--- src/rtl/instruction_segment_register_pkg.sv ---
// Shared CPU constants for the instruction segment register.
// The top-level CPU passes these into the register's WIDTH and RESET_VALUE.
package instruction_segment_register_pkg;

    localparam int          ISR_WIDTH       = 16;
    localparam logic [15:0] ISR_RESET_VALUE = 16'h0000;

endpackage

--- src/rtl/instruction_segment_register.sv ---
// Instruction segment base register feeding fetch-address formation.
// Holds the last loaded segment and flags whether a load has happened since reset and whether the last load changed the value.
module instruction_segment_register
    import instruction_segment_register_pkg::*;
#(
    parameter int               WIDTH       = ISR_WIDTH,
    parameter logic [WIDTH-1:0] RESET_VALUE = WIDTH'(ISR_RESET_VALUE)
) (
    input  logic             clk,
    input  logic             reset,
    input  logic             load_isr,
    input  logic [WIDTH-1:0] isr_data_in,
    output logic [WIDTH-1:0] isr_data_out,
    output logic             isr_valid,
    output logic             isr_updated
);

    logic [WIDTH-1:0] r_data;
    logic             r_valid;
    logic             r_updated;
    logic             w_changed;

    assign w_changed = (isr_data_in != r_data);

    // All three flop groups reset together; reset always wins over a load.
    always_ff @(posedge clk or negedge reset) begin
        if (!reset) begin
            r_data    <= RESET_VALUE;
            r_valid   <= 1'b0;
            r_updated <= 1'b0;
        end else if (load_isr) begin
            r_data    <= isr_data_in;
            r_valid   <= 1'b1;
            r_updated <= w_changed;
        end else begin
            r_updated <= 1'b0;
        end
    end

    assign isr_data_out = r_data;
    assign isr_valid    = r_valid;
    assign isr_updated  = r_updated;

endmodule

--- config.mk ---
export PLATFORM = ihp-sg13g2
export DESIGN_NAME = instruction_segment_register
export DESIGN_NICKNAME = d
export VERILOG_FILES = /design/src/rtl/instruction_segment_register_pkg.sv /design/src/rtl/instruction_segment_register.sv
export SDC_FILE = /design/constraint.sdc
export NUM_CORES = 1
export LEC_CHECK = 0
export BUFFER_PORTS_ARGS = -buffer_cell sg13g2_buf_2
export CORE_AREA = 20 20 83 86
export DETAILED_ROUTE_END_ITERATION = 8
export DIE_AREA = 0 0 103 106
export GPL_TIMING_DRIVEN = 1
export PLACE_DENSITY = 0.64
export SLEW_MARGIN = 20
export SYNTH_ARGS = -nofsm -noshare
export SYNTH_HDL_FRONTEND = slang
export SYNTH_SLANG_ARGS = --single-unit
--- constraint.sdc ---
create_clock -name clk -period 0.9 [get_ports clk]
set_input_delay 0.09 -clock clk [delete_from_list [all_inputs] [get_ports clk]]
set_output_delay 0.09 -clock clk [all_outputs]
set_load 0.05 [all_outputs]
; Word-level counts from Yosys, hierarchy flattened
; Cells that the tools add are included.
[op_classes]
n_eq_ne = 1
mux = 1
[ops]
columns = op, count
row1 = $ne A16 B16 Y1, 1
row2 = $mux W1, 1
[word_totals]
ff_bits = 18
in_bits = 19
out_inout_bits = 18
word_cells = 5

; Depth between registers and ports, before layout
[depth]
depth_word = 2
depth_mapped = 4

; Worst setup path before layout
; Ideal clock, no wire load.
[synth_path]
path_kind = register to register
from = register r_data[13], in the netlist isr_data_out[13]
to = register r_updated, in the netlist isr_updated
setup_time_ns = 0.117
arrival_ns = 0.800
required_time_ns = 0.783
path_slack_ns = -0.018
path_stages_with_launch = 5
path_buffers = 0
period_less_slack_ns = 0.918
cell_sequence = dfrbpq_1 xor2_1 nor4_1 nand4_1 and2_1
[synth_between]
elab_chain_cells = 2
[synth_lines]
columns = element, line
row1 = "start, declared", instruction_segment_register.sv:18  ; logic [WIDTH-1:0] r_data;
row2 = "start signal, assigned", instruction_segment_register.sv:32  ; r_data <= isr_data_in;
row3 = $ne A16 B16 Y1, instruction_segment_register.sv:23  ; assign w_changed = (isr_data_in != r_data);
row4 = $mux W1, instruction_segment_register.sv:31  ; end else if (load_isr) begin
row5 = "end signal, assigned", instruction_segment_register.sv:34  ; r_updated <= w_changed;
row6 = "end, declared", instruction_segment_register.sv:20  ; logic r_updated;
; Every way passes these cells.
; A chain may end at the register's enable or synchronous reset.

; Worst setup path in the final report
; Same ends and word-level chain as after synthesis.

==> impl_summary.log <==
[metrics] result of the run: finished, final reports clean
[metrics] total wirelength of the detailed-routed design: 3.04 mm
[metrics] Pwr Density: 947 nW/um2
[metrics] final-layout fill cell count: 228
[metrics] headroom to the max-slew limit: 92.4%
[metrics] placed cell areas: 1850 um2
[metrics] register bit count reported by yosys: 18
[metrics] R2R Path End: isr_updated
[metrics] post-route clock period utilization: 91.4%
[metrics] clk sinks: 18
[metrics] total placed cells including tap cells: 97
[metrics] Metal4 Routed Length: 10 um
[metrics] worst r2r src: isr_data_out[13]
[metrics] type of the most critical hold path: in2reg
[metrics] Vias/cell: 5.30
[metrics] Required @ worst endpoint: 0.97 ns
[metrics] synthesized area: 1500 um2
[metrics] depth of the worst hold-timing path: 2
[metrics] pin count of the biggest net entering global routing: 9
[metrics] FF-to-FF path depth: 4
[metrics] count of nets left with antenna violations after detail routing: 0
[metrics] Crit path arrival time: 0.90 ns
[metrics] Max FO, Critical Path: 3
[metrics] most common cell after layout, fill and taps aside: sg13g2_buf_2
[metrics] n_diodes: 0
[metrics] tap cell count: 0
[metrics] Final GP Congestion: 0.512
[metrics] maximum root-to-sink buffer count: 2
[metrics] # Post-CTS Setup Buffers: 0
[metrics] number of design-rule violations left by the first detailed-router iteration: 29
[metrics] endpoint type of the worst setup path: register
[metrics] hold bufs inserted after CTS: 0
[metrics] final count of hold timing violations: 0
[metrics] count of warnings emitted by yosys: 1
[metrics] pins over their fanout limit: 0
[metrics] synthesized netlist cell count: around 60
[metrics] actual slew at the worst max-slew pin: 0.192 ns
[metrics] count of port buffers added during placement: 36
[metrics] capture endpoint of the worst hold path: isr_data_out[6]
[metrics] fin area: 1940 um2
[metrics] startpoint of the most critical hold path: isr_data_in[6]
[metrics] maximum clock rate: 1.22 GHz
[metrics] final setup fails: 0
[metrics] CTS buffer count: 5
[metrics] highest-count cells in the layout ignoring fill and taps: 42 x sg13g2_buf_2, 16 x sg13g2_xor2_1, 15 x sg13g2_mux2_1
[metrics] number of search-and-repair iterations in the first detailed-routing pass: 4
[metrics] Seq/Total Area, Yosys: 58.7%
[metrics] RSZ-0062 raised after global routing: no
[metrics] pins over their slew limit: 0
[metrics] number of global-route vias before repair: 661
[metrics] Setup crit start kind: register
[metrics] Clock transition at path regs: approximately 0.060 ns
[metrics] leak pwr: around 120 nW
[metrics] first-pass GRT wire length: 4.64 mm
[metrics] latest clock arrival within the worst-skew pair: approximately 0.18 ns
[metrics] number of standard-cell rows in the floorplan: 16
[metrics] overall die height: 106 um
[metrics] Layout area overhead: 29.0%
[metrics] VDD IR-drop max: 0.00446 V
[metrics] Distinct cells, synth: 10
[metrics] number of nets produced by synthesis: 78
[metrics] die boundary width: 103 um
[metrics] Die Outline Area: 10900 um2
[metrics] skew final: 0.00686 ns
[metrics] setup TNS: 0 ns
[metrics] buffer type at the clock tree root: sg13g2_buf_2
[metrics] mean post-synth cell area: 25.5 um2
[metrics] Worst Setup Path Type: reg2reg
[metrics] total number of nets in the final design: 123
[metrics] core region area: 3770 um2
[metrics] layout cell share with drive strength beyond 1: between 40% and 50%
[metrics] wl on Metal2: ~1.9 mm
[metrics] number of ports placed on the die boundary: 37
[metrics] All-Layer GR Usage: 4.24%
[metrics] maximum capacitance violations: 0
[metrics] Min Clock Period, post-route: 0.822 ns
[metrics] clock tree from TritonCTS: built
[metrics] Detail Placement HPWL: 2.44 mm
[metrics] antenna violations before repair: 0
[metrics] register-to-register setup slack: 0.08 ns
[metrics] average wire per standard cell: 29.0 um
[metrics] starting density of the core: 39.8%
[metrics] Non-Filler Instances: 105
[metrics] total gr overflow: 0
[metrics] PostCTS Resize Cnt: 0
[metrics] number of vias in the routed layout: 556
[metrics] DRC violation count after routing: 0
[metrics] H-tree levels: 2
[metrics] Design Power: 1.84 mW
[metrics] Metal3 WL post-DR: 1.18 mm
synthesized netlist by cell type, drive strengths merged:
master,n,area share (%)
dfrbpq,18,59
mux2,16,19
xor2,16,15
nor4,4,2.9
buf,2,1.6
and2,1,0.60
nand4,1,0.72
or2,1,0.60
per-layer routing:
metal	up-vias	global-route usage, %	part of all wire (%)
Metal1	309	-	-
Metal2	245	12.0	61
Metal3	2	5.92	39
Metal4	0	0	0.33
Metal5	-	0	0
sequential cells by signal, indices dropped and copies added (netlist names):
name / cells
isr_updated: 1
isr_valid: 1
isr_data_out: 16
worst max-delay path, stage by stage (launching register included):
cell             delay [ns]
sg13g2_dfrbpq_2        0.20
sg13g2_xor2_1          0.10
sg13g2_nor4_1          0.17
sg13g2_nand4_1         0.14
sg13g2_and2_1          0.09
metrics by stage:
step | hold slack [ns] | util, % | setup slack, ns
final | 0.103 | 51.3 | 0.0776
after global routing | 0.0753 | 51.3 | 0.0256
after CTS | 0.0925 | 50.8 | 0.0355
after detailed placement | 0.292 | 49.1 | 0.0605
after global placement | 0.289 | 49.1 | 0.0710
after floorplan | 0.187 | - | 0.00247
cell type report:
class | instances | area, um2 | share of cell area, %
clock buffer | 6 | 52.6 | 2.72
clock inverter | 2 | 10.9 | 0.562
multi-input combinational | 39 | 619 | 31.9
sequential | 18 | 891 | 46.0
timing repair buffer | 40 | 365 | 18.8
how the worst max path moves through the flow:
stage               slack (ns)          end              from  depth (start not counted)
finish                    0.08  isr_updated  isr_data_out[13]                          4
global route              0.03  isr_updated  isr_data_out[13]                          4
CTS                       0.04  isr_updated  isr_data_out[14]                          4
detailed placement        0.06  isr_updated  isr_data_out[11]                          4
global placement          0.07  isr_updated  isr_data_out[11]                          4
floorplan                0.002  isr_updated  isr_data_out[10]                          4
cells by family (layout without fill, tap and decap cells):
kind of cell,Yosys count,in the layout,share of synthesized area [%]
buffers and inverters,2,48,1.57
DFF,18,18,58.7
and+or+nand+nor,7,7,4.83
xor gates and xnor gates,16,16,15.5
muxes,16,16,19.4
report_power, final:
part / internal [mW] / total (mW) / switching (mW)
clock network: 0.130 / 0.309 / 0.179
registers: 1.14 / 1.18 / 0.0374
logic: 0.144 / 0.350 / 0.207
total: 1.41 / 1.84 / 0.423
Note: power is estimated with default switching activity, not from simulation.
